`src/rtl/datactrl_pkg.sv`:
```
// Shared constants, state encoding and width helpers for the data-side memory controller.
package datactrl_pkg;

    localparam int AddressWidth = 32;
    localparam int IDWidth      = 32;

    // addr[17:16] value that selects the memory-mapped IO region
    localparam logic [1:0] IO_HI = 2'b11;

    // Width codes double as byte counts
    localparam logic [2:0] W_BYTE = 3'b001;
    localparam logic [2:0] W_HALF = 3'b010;
    localparam logic [2:0] W_WORD = 3'b100;

    typedef enum logic [1:0] {
        DC_IDLE  = 2'd0,
        DC_LOAD  = 2'd1,
        DC_STORE = 2'd2
    } dc_state_e;

    // Any width code other than byte or half is handled as a full word
    function automatic logic [2:0] norm_width(input logic [2:0] w);
        case (w)
            W_BYTE:  return W_BYTE;
            W_HALF:  return W_HALF;
            default: return W_WORD;
        endcase
    endfunction

endpackage

```
`src/rtl/datactrl_extend.sv`:
```
// Sign/zero extension of an assembled little-endian load word.
module datactrl_extend
    import datactrl_pkg::*;
(
    input  logic [IDWidth-1:0] raw_word,
    input  logic [2:0]         width,
    input  logic               sgn,
    output logic [IDWidth-1:0] ext_word
);

    // Replicate the top loaded bit when signed, zero-fill otherwise; words pass through
    always_comb begin
        case (width)
            W_BYTE:  ext_word = {{(IDWidth-8){sgn & raw_word[7]}}, raw_word[7:0]};
            W_HALF:  ext_word = {{(IDWidth-16){sgn & raw_word[15]}}, raw_word[15:0]};
            default: ext_word = raw_word;
        endcase
    end

endmodule

```
`src/rtl/datactrl.sv`:
```
// Data-side memory controller: serialises one load or store at a time into
// little-endian byte accesses on the RAM/IO port.
//
// state    | meaning
// DC_IDLE  | waiting for a request or for the pending load slot
// DC_LOAD  | issuing load byte addresses and collecting bytes one cycle later
// DC_STORE | issuing store bytes; held in place while the IO buffer is full
module datactrl
    import datactrl_pkg::*;
(
    input  logic                    clk_in,
    input  logic                    rst_in,
    input  logic                    rdy_in,
    input  logic                    rob_datactrl_rst_in,
    input  logic                    lbuffer_datactrl_en_in,
    input  logic [AddressWidth-1:0] lbuffer_datactrl_addr_in,
    input  logic [2:0]              lbuffer_datactrl_width_in,
    input  logic                    lbuffer_datactrl_sgn_in,
    output logic                    datactrl_lbuffer_en_out,
    output logic [IDWidth-1:0]      datactrl_lbuffer_data_out,
    input  logic                    sbuffer_datactrl_en_in,
    input  logic [AddressWidth-1:0] sbuffer_datactrl_addr_in,
    input  logic [2:0]              sbuffer_datactrl_width_in,
    input  logic [IDWidth-1:0]      sbuffer_datactrl_data_in,
    output logic                    datactrl_sbuffer_en_out,
    input  logic                    io_buffer_full_in,
    input  logic [7:0]              mem_din_in,
    output logic [7:0]              mem_dout_out,
    output logic [AddressWidth-1:0] mem_a_out,
    output logic                    mem_wr_out
);

    dc_state_e               state;
    logic [2:0]              k;
    logic [2:0]              k_nxt;
    logic [AddressWidth-1:0] base_q;
    logic [2:0]              width_q;
    logic                    sgn_q;
    logic [IDWidth-1:0]      sdata_q;
    logic [IDWidth-1:0]      lbuf_q;

    logic                    pend_vld;
    logic [AddressWidth-1:0] pend_addr;
    logic [2:0]              pend_width;
    logic                    pend_sgn;

    logic [AddressWidth-1:0] mem_a_q;
    logic [7:0]              mem_dout_q;
    logic                    lb_en_q;
    logic                    sb_en_q;
    logic [IDWidth-1:0]      ld_data_q;

    logic                    flush;
    logic                    io_stall;
    logic [AddressWidth-1:0] addr_nxt;
    logic [7:0]              st_byte_nxt;
    logic [IDWidth-1:0]      ld_word;
    logic [IDWidth-1:0]      ld_ext;

    logic                    ld_start;
    logic [AddressWidth-1:0] ld_addr_sel;
    logic [2:0]              ld_width_sel;
    logic                    ld_sgn_sel;

    assign flush       = rob_datactrl_rst_in;
    assign k_nxt       = k + 3'd1;
    assign addr_nxt    = base_q + AddressWidth'(k_nxt);
    assign st_byte_nxt = sdata_q[{k_nxt[1:0], 3'b000} +: 8];
    assign io_stall    = (state == DC_STORE) && (base_q[17:16] == IO_HI) && io_buffer_full_in;

    // A pending load always wins over a fresh load request; a store beats both
    assign ld_start     = !sbuffer_datactrl_en_in && !flush && (pend_vld || lbuffer_datactrl_en_in);
    assign ld_addr_sel  = pend_vld ? pend_addr  : lbuffer_datactrl_addr_in;
    assign ld_width_sel = pend_vld ? pend_width : norm_width(lbuffer_datactrl_width_in);
    assign ld_sgn_sel   = pend_vld ? pend_sgn   : lbuffer_datactrl_sgn_in;

    // Byte addressed in the previous cycle arrives now; merge it into the partial word
    always_comb begin
        ld_word = lbuf_q;
        case (k)
            3'd1:    ld_word[7:0]   = mem_din_in;
            3'd2:    ld_word[15:8]  = mem_din_in;
            3'd3:    ld_word[23:16] = mem_din_in;
            3'd4:    ld_word[31:24] = mem_din_in;
            default: ld_word = lbuf_q;
        endcase
    end

    datactrl_extend u_extend (
        .raw_word (ld_word),
        .width    (width_q),
        .sgn      (sgn_q),
        .ext_word (ld_ext)
    );

    // Request arbitration, byte sequencing and registered port outputs
    always_ff @(posedge clk_in) begin
        if (!rst_in) begin
            state      <= DC_IDLE;
            k          <= 3'd0;
            base_q     <= '0;
            width_q    <= W_WORD;
            sgn_q      <= 1'b0;
            sdata_q    <= '0;
            lbuf_q     <= '0;
            pend_vld   <= 1'b0;
            pend_addr  <= '0;
            pend_width <= W_WORD;
            pend_sgn   <= 1'b0;
            mem_a_q    <= '0;
            mem_dout_q <= 8'h00;
            lb_en_q    <= 1'b0;
            sb_en_q    <= 1'b0;
            ld_data_q  <= '0;
        end else if (rdy_in) begin
            lb_en_q <= 1'b0;
            sb_en_q <= 1'b0;
            if (flush) begin
                pend_vld <= 1'b0;
            end
            case (state)
                DC_IDLE: begin
                    if (sbuffer_datactrl_en_in) begin
                        state      <= DC_STORE;
                        k          <= 3'd0;
                        base_q     <= sbuffer_datactrl_addr_in;
                        width_q    <= norm_width(sbuffer_datactrl_width_in);
                        sdata_q    <= sbuffer_datactrl_data_in;
                        mem_a_q    <= sbuffer_datactrl_addr_in;
                        mem_dout_q <= sbuffer_datactrl_data_in[7:0];
                        if (lbuffer_datactrl_en_in && !flush) begin
                            pend_vld   <= 1'b1;
                            pend_addr  <= lbuffer_datactrl_addr_in;
                            pend_width <= norm_width(lbuffer_datactrl_width_in);
                            pend_sgn   <= lbuffer_datactrl_sgn_in;
                        end
                    end else if (ld_start) begin
                        state    <= DC_LOAD;
                        k        <= 3'd0;
                        base_q   <= ld_addr_sel;
                        width_q  <= ld_width_sel;
                        sgn_q    <= ld_sgn_sel;
                        mem_a_q  <= ld_addr_sel;
                        lbuf_q   <= '0;
                        pend_vld <= 1'b0;
                    end
                end
                DC_LOAD: begin
                    if (flush) begin
                        state <= DC_IDLE;
                    end else begin
                        lbuf_q <= ld_word;
                        if (k_nxt < width_q) begin
                            mem_a_q <= addr_nxt;
                        end
                        if (k == width_q) begin
                            state     <= DC_IDLE;
                            lb_en_q   <= 1'b1;
                            ld_data_q <= ld_ext;
                        end
                        k <= k_nxt;
                    end
                end
                DC_STORE: begin
                    if (!io_stall) begin
                        if (k_nxt == width_q) begin
                            state   <= DC_IDLE;
                            sb_en_q <= 1'b1;
                        end else begin
                            k          <= k_nxt;
                            mem_a_q    <= addr_nxt;
                            mem_dout_q <= st_byte_nxt;
                        end
                    end
                end
                default: state <= DC_IDLE;
            endcase
        end
    end

    assign mem_wr_out                = rdy_in && (state == DC_STORE) && !io_stall;
    assign mem_a_out                 = mem_a_q;
    assign mem_dout_out              = mem_dout_q;
    assign datactrl_lbuffer_en_out   = lb_en_q;
    assign datactrl_lbuffer_data_out = ld_data_q;
    assign datactrl_sbuffer_en_out   = sb_en_q;

endmodule

```
`config.mk`:
```
export PLATFORM = asap7
export DESIGN_NAME = datactrl
export DESIGN_NICKNAME = d
export VERILOG_FILES = /design/src/rtl/datactrl_pkg.sv /design/src/rtl/datactrl_extend.sv /design/src/rtl/datactrl.sv
export SDC_FILE = /design/constraint.sdc
export NUM_CORES = 1
export LEC_CHECK = 0
export ABC_AREA = 1
export BUFFER_PORTS_ARGS = -buffer_cell BUFx2_ASAP7_75t_R
export CAP_MARGIN = 20
export CORE_MARGIN = 1
export CORE_UTILIZATION = 45
export CORNER = TC
export CTS_BUF_LIST = BUFx16f_ASAP7_75t_R
export CTS_CLUSTER_DIAMETER = 40
export DETAILED_ROUTE_END_ITERATION = 7
export GPL_ROUTABILITY_DRIVEN = 0
export PLACE_DENSITY_LB_ADDON = 0.12
export SLEW_MARGIN = 5
export SYNTH_ARGS = -nofsm -noshare
export SYNTH_HDL_FRONTEND = slang
export SYNTH_SLANG_ARGS = --single-unit
```
`constraint.sdc`:
```
# times in ps, capacitances in fF
create_clock -name clk_in -period 381 [get_ports clk_in]
set_input_delay 76.2 -clock clk_in [delete_from_list [all_inputs] [get_ports clk_in]]
set_output_delay 76.2 -clock clk_in [all_outputs]
set_load 0.5 [all_outputs]
```
==> run metrics, run 1 <==
Worst slew margin=9.30%; Worst setup EP type=register; Synth top cells by count=DFFHQNx1 (216), NAND2x1 (207), INVx1 (165), AO21x1 (113), NOR2x1 (111); Crit. Startpoint=k[1]$_SDFFE_PN0P_; max frequency=between 2000 and 3000 MHz; Hold Vio Cnt, Final=0; final WL=between 4 and 5 mm; detailed router's first-iteration violation count=about 240; Slew Limit Fails=0; CP max FO=11; Syn Nets=~1600; r2r startpoint=k[1]$_SDFFE_PN0P_; CTS Buf Count=14; top cell type's share of synthesized area=around a third; Antenna Nets Post-Route=0; post-synth cell types=32; Clock transition at path regs=about 16 ps; Rows=73; DRC viols=0; nets@finish=1738; Min-Delay Startpoint=sbuffer_datactrl_data_in[2]; final setup TNS=0 ps; final std cells w/o fill=around 1800; Routed WL per cell=around 2.4 µm; unrepaired setup endpoints after global routing=no; Gate Count Post-Synth=around 1500; CTS Buffer Depth=3; Overall Global Routing Usage=between 10% and 20%; Final Skew=8.90 ps; CTS tree=built; CP max-delay cell=DFFHQNx1; Hold Crit Class=in2reg; most used cell, CP=AOI21x1; pwr dens=a little over 8000 mW/mm²; sequential element share of the synthesized area=a little over a third; Buffers on Ports=about 190; H-tree Lvls=1; root buffer cell=BUFx16f; initial core utilization=between 40% and 50%; min cycle time layout=~370 ps; Slowest Stage Delay on Critical Path=~71 ps; Yosys reg bits=about 220; worst path bufs/invs=2; global-route wire length before repair=between 6 and 7 mm; critical path arrival=around 420 ps; die area=~480 µm²; Synth Cell Area=178 µm²; # fillers=between 2000 and 2500; R2R setup slack=approximately 14 ps; largest delay contributor family on the critical path=simple AND/OR/NAND/NOR gates; Async SR Flop Fraction=0%; Pre-Repair DR Iteration Count=4; most numerous cell in the Yosys netlist=DFFHQNx1; area of the multi-input gates=between 100 and 150 µm²; vias in the first global route=~12000; final setup fails=0; Max-Cap Viols=0; register area=~63 µm²; CTS sink cnt=about 220; worst slew pin tran=between 200 and 300 ps; synthesis-to-layout area growth=12.5%; Via density=roughly 7.3; Yosys Warn Count=1; I/O pin total=approximately 190; worst-skew pair later-pin latency=72 ps; Overflow after GRT=0; Yosys top cell by area=DFFHQNx1; Leak Pwr=between 150 and 200 nW; top post-synthesis cells by area=DFFHQNx1 (35%), NAND2x1 (10%), OA21x2 (5.7%); DIE WIDTH=~22 µm; die height=about 22 µm; CP Class=reg2reg; fin crit share=96.4%; hold_ws=about 30 ps; post-layout util=51.2%; dpl hpwl=around 3.1 mm; CP Cell Sequence=BUFx4f -> NOR2x2 -> XOR2x2 -> FAx1 -> NAND2x1 -> BUFx3 -> OR3x1 -> AOI21x1 -> OAI21x1 -> AOI21x1; Placed Cells=around 1700; largest net degree at the start of global routing=150; worst path required time=approximately 430 ps; CTS Hold Buffers Added=0; Worst setup SP type=register; Synth Flop Type=DFFHQNx1; status=complete, no violations; synthesized area per cell=between 0.1 and 0.15 µm²; layout cell share with drive strength beyond 1=~33%; Antenna Diode Count=0; Worst IR Drop VDD=0.00329 V; Via Count=13000; core area=392 µm²
## area by class of cell
class | instances | share of cell area [%]
multi-input cells | 968 | 50.1
flip-flops and latches | 216 | 31.4
repair buffers | 247 | 9.80
inverters | 171 | 3.79
clock buffers | 16 | 2.56
well taps | 146 | 2.12
clock inverters | 7 | 0.211
## metal layers
metal	track usage (%)	wire, µm	up-vias	share of wire (%)
M2	27.7	1930	7073	46
M1	-	-	5185	-
M7	0	0	-	0
M5	2.23	134	0	3.2
M4	2.84	354	134	8.4
M6	0	0	0	0
M3	17.9	1780	622	42
## what timing repair did
| item | in CTS | in global routing |
|---|---|---|
| setup buffers | 1 | 4 |
| pin swaps | 1 | 3 |
| resized for setup | 1 | 3 |
| endpoints found under the setup margin | 13 | 32 |
## flip-flops by register name (all words and copies together), names as in the netlist
register	flops
sgn_q	1
lbuf_q	32
k	3
datactrl_sbuffer_en_out	1
pend_vld	1
mem_a_out	32
pend_width	3
width_q	3
pend_sgn	1
pend_addr	32
datactrl_lbuffer_data_out	32
base_q	32
sdata_q	32
mem_dout_out	8
state	2
datactrl_lbuffer_en_out	1
## report_power, final
group / switching (mW) / internal [mW] / leakage, nW
clock: 0.248 / 0.295 / 8.57
sequential: 0.0323 / 0.732 / 48.2
combinational: 0.193 / 0.160 / 119
total: 0.474 / 1.19 / 176
## cells by family (layout without fill, tap and decap cells)
| family | count (synthesis) | count (layout) | synth area share (%) |
|---|---|---|---|
| compound gates | 491 | 491 | 31.1 |
| xor+xnor | 17 | 17 | 1.54 |
| fa+ha+maj | 2 | 2 | 0.229 |
| buf+inv | 270 | 441 | 8.40 |
| flops | 216 | 216 | 35.3 |
| simple gates | 458 | 458 | 23.4 |
## metrics by stage
step | setup WS, ps | cell area (µm²) | power [mW]
floorplan | -11.5 | 178 | 1.06
global placement | -3.55 | 194 | 1.13
detailed placement | -8.50 | 194 | 1.14
CTS | 0.535 | 200 | 1.67
global route | 1.46 | 201 | 1.70
finish | 13.8 | 201 | 1.66
## layout by cell type (no fill, tap or decap), drive strengths merged
| cell type | Yosys | final |
|---|---|---|
| NAND2 | 211 | 211 |
| AOI22 | 4 | 4 |
| AO32 | 8 | 8 |
| OA22 | 23 | 23 |
| XOR2 | 17 | 17 |
| OR2 | 6 | 6 |
| NOR2 | 113 | 113 |
| DFFHQN | 216 | 216 |
| OA21 | 100 | 100 |
| BUF | 99 | 263 |
| FA | 2 | 2 |
| AOI21 | 84 | 84 |
| AOI211 | 13 | 13 |
| AND3 | 60 | 60 |
| NAND3 | 11 | 11 |
| AOI221 | 16 | 16 |
| NOR3 | 6 | 6 |
| AND4 | 4 | 4 |
| OR3 | 20 | 20 |
| INV | 171 | 178 |
| OAI21 | 54 | 54 |
| OA211 | 76 | 76 |
| OR4 | 3 | 3 |
| AND2 | 24 | 24 |
| AO21 | 113 | 113 |
## tightest hold or removal path: stages
cell	delay, ps
BUFx2	15
INVx1	10
AOI21x1	11
## path summary, 6_finish.rpt
check | endpoint | cells past startpoint
hold reg to reg | datactrl_lbuffer_data_out[30]$_SDFFE_PN0P_ | 1
setup / recovery | mem_a_out[17]$_SDFFE_PN0P_ | 10
setup reg to reg | mem_a_out[17]$_SDFFE_PN0P_ | 10
hold / removal | sdata_q[2]$_SDFFE_PN0P_ | 3
Power figures use the tool's default switching activity.
==> run 2, diff against run 1 <==
ABC_AREA = unset   (was 1)
CTS_CLUSTER_SIZE = 25   (was unset)
HOLD_SLACK_MARGIN = 8.0   (was unset)
==> run 2 against run 1 <==
The run now ends with negative setup slack unresolved. Setup slack got worse by 37 ps. Utilization increased by 0.25 points. Register-to-register slack got worse by 37 ps. Clock power decreased by 13%. Final area increased by 0.77%. Global-route usage increased by 0.24 points. Power decreased by 7.6%. Combinational power decreased by 9.1%. Clock-buffer cell count decreased by 3. Worst hold slack improved by 9.8 ps. Non-clock buffer count increased by 32. Clock skew decreased by 1.7 ps. Critical path type unchanged.
==> run metrics, run 2 <==
sequential element share of the synthesized area=a little over a third; post-layout util=about 51%; CTS tree=built; Routed WL per cell=2.52 µm; synthesized area per cell=around 0.13 µm²; vias in the first global route=roughly 12000; Synth Flop Type=DFFHQNx1; Synth Cell Area=around 180 µm²; nets@finish=about 1700; Worst setup EP type=register; synthesis-to-layout area growth=12.4%; # fillers=between 2000 and 2500; top cell type's share of synthesized area=a little over a third; status=finished, violations left; Buffers on Ports=between 150 and 200; commonest cells after routing, fill and taps aside=DFFHQNx1 (216), BUFx2 (191), OA211x2 (177); final setup fails=14; Final Skew=7.19 ps; global-route wire length before repair=approximately 6.6 mm; initial core utilization=between 40% and 50%; post-route cell area=202 µm²; Hold Vio Cnt, Final=0; core area=393 µm²; CP Class=reg2reg; dpl hpwl=3.21 mm; detailed router's first-iteration violation count=just over 400; Gate Count Post-Synth=approximately 1400; Worst setup SP type=register; CTS Buffer Depth=3; CTS Hold Buffers Added=0; die height=about 22 µm; DIE WIDTH=between 20 and 25 µm; Clock transition at path regs=~21 ps; layout cell share with drive strength beyond 1=between 40% and 50%; Hold Crit Class=in2reg; die area=about 480 µm²; Yosys Warn Count=1; Async SR Flop Fraction=0%; worst path required time=about 440 ps; DRC viols=0; unrepaired setup endpoints after global routing=yes; Via Count=approximately 14000; Slew Limit Fails=0; I/O pin total=roughly 190; final WL=4.39 mm; Placed Cells=between 1500 and 2000; Antenna Nets Post-Route=0; CTS Buf Count=12; Worst slew margin=a little under two fifths; final std cells w/o fill=1743; min cycle time layout=roughly 400 ps; CTS sink cnt=216; Pre-Repair DR Iteration Count=4; Worst IR Drop VDD=0.00312 V; Via density=between 7 and 8; Rows=73; post-synth cell types=38; Max-Cap Viols=0; top post-synthesis cells by area=DFFHQNx1 (35%), OA211x2 (11%), NAND2x1 (8.0%); failing checks=negative setup slack; worst slew pin tran=a little over 200 ps; largest net degree at the start of global routing=around 100; critical path arrival=463 ps; Yosys top cell by area=DFFHQNx1; Leak Pwr=a little under 200 nW; Syn Nets=between 1500 and 2000; worst-skew pair later-pin latency=69 ps; Overall Global Routing Usage=10.5%; pwr dens=approximately 7600 mW/mm²; fin crit share=106%; placed standard-cell area=around 200 µm²; root buffer cell=BUFx16f; Yosys reg bits=around 220; Synth top cells by count=DFFHQNx1 (216), OA211x2 (177), NAND2x1 (164), INVx1 (126), BUFx2 (115); max frequency=around 2500 MHz; Overflow after GRT=0; most numerous cell in the Yosys netlist=DFFHQNx1; Antenna Diode Count=0; commonest non-fill, non-tap cell in the layout=DFFHQNx1; H-tree Lvls=1; CP max FO=6; Final WS setup=-23.0 ps
==> run 2: cell types whose count changed after synthesis, moves of 27 or more <==
cell     previous run  this run
NAND2x1           207       164
AND2x2             24        87
OA211x2            76       177
NOR2x1            111        38
OA21x2            100        45
AND3x1             60        33
AOI21x1            84        21
OR4x1               3        31
INVx1             165       126
==> run 2: layout make-up <==
cell class / count / area [µm²] / share of cell area (%)
timing repair buffer: 279 / 22.6 / 11.2
sequential: 216 / 63.0 / 31.2
tap: 146 / 4.26 / 2.11
clock inverter: 1 / 0.350 / 0.173
multi-input combinational: 962 / 102 / 50.5
inverter: 126 / 5.57 / 2.76
clock buffer: 13 / 4.17 / 2.06
==> run 2: power breakdown <==
group	internal, mW	switching (mW)	total [mW]
sequential	0.719	0.0242	0.743
clock	0.240	0.230	0.470
combinational	0.160	0.161	0.321
total	1.12	0.415	1.53
==> run 2: worst max-delay path: stages, from the launching register on <==
cell and delay, ps:
DFFHQNx1 64, XOR2x2 43, FAx1 29, FAx1 42, INVx2 24, OR5x1 50, OR4x1 38, OA211x2 36
OR4x1 32, OA211x2 37
==> run 2: repair_timing <==
item,CTS,global route
resized for setup,3,3
endpoints found under the setup margin,21,55
setup buffers,4,8
pin swaps,23,6
==> run 2: per-stage QoR <==
stage	setup WS (ps)	power (mW)	hold slack, ps	setup TNS (ps)
detailed placement	-41.3	1.08	64.3	-404
finish	-23.0	1.53	39.3	-135
global placement	-36.7	1.08	64.0	-334
CTS	-30.4	1.54	36.6	-208
floorplan	-94.1	1.00	59.0	-1258
global route	-35.8	1.58	32.2	-311
==> run 2: per-layer routing <==
layer	track usage, %	vias up	routed length (µm)
M6	0	2	0
M1	-	5378	-
M2	28.8	7530	2020
M3	18.3	816	1840
M5	1.60	2	110
M4	3.16	110	421
M7	0	-	0
==> run 2: kinds of logic after synthesis <==
| group | after synthesis | synth area share [%] |
|---|---|---|
| AOI/OAI and AO/OA | 470 | 30.7 |
| xor gates and xnor gates | 23 | 2.05 |
| adders and majority gates | 2 | 0.227 |
| buffers and inverters | 251 | 8.24 |
| DFF | 216 | 35.0 |
| and+or+nand+nor | 467 | 23.7 |
==> run 2: final timing paths <==
path	slack [ps]	cells after the start	end	startpoint
worst max-delay path	-23	9	mem_a_out[25]$_SDFFE_PN0P_	k[0]$_SDFFE_PN0P_
worst min register to register	64	1	mem_a_out[20]$_SDFFE_PN0P_	mem_a_out[20]$_SDFFE_PN0P_
worst min-delay path	39	2	pend_addr[8]$_SDFFE_PN0P_	lbuffer_datactrl_addr_in[8]
worst max register to register	-23	9	mem_a_out[25]$_SDFFE_PN0P_	k[0]$_SDFFE_PN0P_
==> run 3, diff against run 2 <==
SYNTH_HIERARCHICAL = 1   (was unset)
SYNTH_MINIMUM_KEEP_SIZE = 0   (was unset)
==> run 3 against run 2 <==
The run still ends with negative setup slack unresolved. Synthesized cell count is 4.2% lower. Utilization up 0.070 points. Clock skew is 0.78 ps lower.
==> run metrics, run 3 <==
status=finished, violations left; failing checks=negative setup slack; final setup fails=26; commonest non-fill, non-tap cell in the layout=DFFHQNx1; placed standard-cell area=~190 µm²; Worst setup EP type=register; Slew Limit Fails=0; top cell type's share of synthesized area=between 30% and 40%; Worst slew margin=between 50% and 60%; worst-skew pair later-pin latency=between 60 and 70 ps; Synth Flop Type=DFFHQNx1; Yosys top cell by area=DFFHQNx1; DRC viols=0; nets@finish=1644; Overall Global Routing Usage=approximately a tenth; layout cell share with drive strength beyond 1=between 40% and 50%; CP Class=reg2reg; Antenna Nets Post-Route=0; I/O pin total=193; Leak Pwr=186 nW; largest delay contributor family on the critical path=simple AND/OR/NAND/NOR gates; synthesized area per cell=about 0.12 µm²; top post-synthesis cells by area=DFFHQNx1 (37%), OA211x2 (14%), NAND2x1 (11%); Place WS=-38.6 ps; Yosys reg bits=216; total power=1.50 mW; Final WS setup=-37.5 ps; global-route wire length before repair=just over 6 mm; Via density=roughly 7.6; core area=between 300 and 400 µm²; Async SR Flop Fraction=0%; Hold Vio Cnt, Final=0; Buffers on Ports=about 190; worst hold path depth=2; initial core utilization=~46%; synthesis-to-layout area growth=12.6%; die height=around 21 µm; CTS Buffer Depth=3; dpl hpwl=between 2 and 3 mm; post-route cell area=191 µm²; Syn Nets=between 1000 and 1500; CP max-delay cell=DFFHQNx2; worst path bufs/invs=3; Hold Crit Class=in2reg; unrepaired setup endpoints after global routing=yes; Synth Cell Area=between 150 and 200 µm²; Final Skew=6.41 ps; Antenna Diode Count=0; Worst path depth=13; CTS tree=built; Pre-Repair DR Iteration Count=4; Yosys Warn Count=33; Overflow after GRT=0; CTS Buf Count=12; final WL=4.01 mm; CTS sink cnt=about 220; critical path arrival=between 400 and 500 ps; Rows=just over 70; fin crit share=110%; worst path required time=440 ps; Worst setup SP type=register; Synth top cells by count=NAND2x1 (217), DFFHQNx1 (216), OA211x2 (206), AO21x1 (134), BUFx2 (113); Via Count=roughly 13000; largest net degree at the start of global routing=67; H-tree Lvls=1; Gate Count Post-Synth=between 1000 and 1500; CP max FO=5; CP Cell Sequence=INVx3 -> NAND2x2 -> NAND2x2 -> FAx1 -> FAx1 -> INVx1 -> OR4x1 -> OR2x2 -> BUFx3 -> OR3x1 -> AND3x1 -> AO21x1 -> OA211x2; post-synth cell types=35; root buffer cell=BUFx16f; Clock transition at path regs=between 20 and 25 ps; sequential element share of the synthesized area=between 30% and 40%; Max-Cap Viols=0; vias in the first global route=11400; worst r2r path cells=13; Routed WL per cell=roughly 2.4 µm; die area=roughly 460 µm²; register area=approximately 63 µm²; Slowest Stage Delay on Critical Path=~76 ps; max frequency=around 2400 MHz; DIE WIDTH=roughly 21 µm; most numerous cell in the Yosys netlist=NAND2x1; detailed router's first-iteration violation count=324; commonest cells after routing, fill and taps aside=DFFHQNx1 (215), NAND2x1 (214), OA211x2 (206); pwr dens=approximately 7900 mW/mm²; worst slew pin tran=roughly 140 ps; area of the multi-input gates=slightly above 90 µm²; min cycle time layout=418 ps; Worst IR Drop VDD=about 0.0032 V; # fillers=2002
-- run 3: cell types whose count changed in the layout (fill, tap and decap cells not counted), sizes merged, moves of 23 or more --
cell   change
AO32      -24
NAND2     +53
AO21      +33
AND2      -57
NOR2      +53
AND3      +23
OA211     +29
-- run 3: metrics by stage --
step	util, %	TNS [ps]	hold WS, ps	instances
2_1_floorplan	-	-652	59.0	1369
3_3_place_gp	50.1	-449	64.5	1644
3_5_place_dp	50.1	-531	64.2	1644
4_1_cts	51.4	-590	35.5	1663
5_1_grt	51.5	-898	32.4	1666
6_report	51.5	-619	37.8	1666
-- run 3: area by class of cell --
type / instances / area share (%)
inverter: 111 / 2.57
multi-input combinational: 918 / 48.4
sequential: 216 / 33.0
timing repair buffer: 265 / 11.5
clock buffer: 13 / 2.18
tap: 142 / 2.17
clock inverter: 1 / 0.183
-- run 3: kinds of logic after synthesis --
logic type	count (synthesis)	share of synthesized area (%)
compound gates	439	28.2
xor+xnor	23	2.19
fa+ha+maj	2	0.241
buf+inv	235	8.43
flops	216	37.1
simple gates	454	23.8
-- run 3: what timing repair did --
action / CTS / global route
cloned: 0 / 0
endpoints found under the setup margin: 24 / 27
resized for setup: 3 / 5
setup buffers: 5 / 4
pin swaps: 22 / 10
hold buffers: 0 / 0
-- run 3: where the power goes --
group          internal [mW]  leakage [nW]  switching [mW]
logic                  0.143           131           0.137
registers              0.720          48.1          0.0316
clock network          0.240          6.83           0.232
total                   1.10           186           0.401
-- run 3: per-layer routing --
metal  global-route usage [%]  wire (µm)
M6                          0          0
M5                       3.24        194
M4                       2.49        315
M2                       27.7       1840
M3                       17.3       1670
M7                          0          0
-- run 3: worst paths after layout --
path / slack, ps / from / end
max: -37 / k[1]$_SDFFE_PN0P_ / mem_a_out[19]$_SDFFE_PN0P_
min: 38 / sbuffer_datactrl_data_in[16] / sdata_q[16]$_SDFFE_PN0P_
max reg2reg: -37 / k[1]$_SDFFE_PN0P_ / mem_a_out[19]$_SDFFE_PN0P_
min reg2reg: 66 / pend_width[2]$_SDFFE_PN1P_ / pend_width[2]$_SDFFE_PN1P_
-- run 3: worst reg2reg max path, stage by stage (launching register included) --
cell,delay [ps]
DFFHQNx2,76
INVx3,17
NAND2x2,13
NAND2x2,15
FAx1,32
FAx1,38
INVx1,14
OR4x1,52
OR2x2,37
BUFx3,21
OR3x1,26
AND3x1,17
AO21x1,21
OA211x2,31
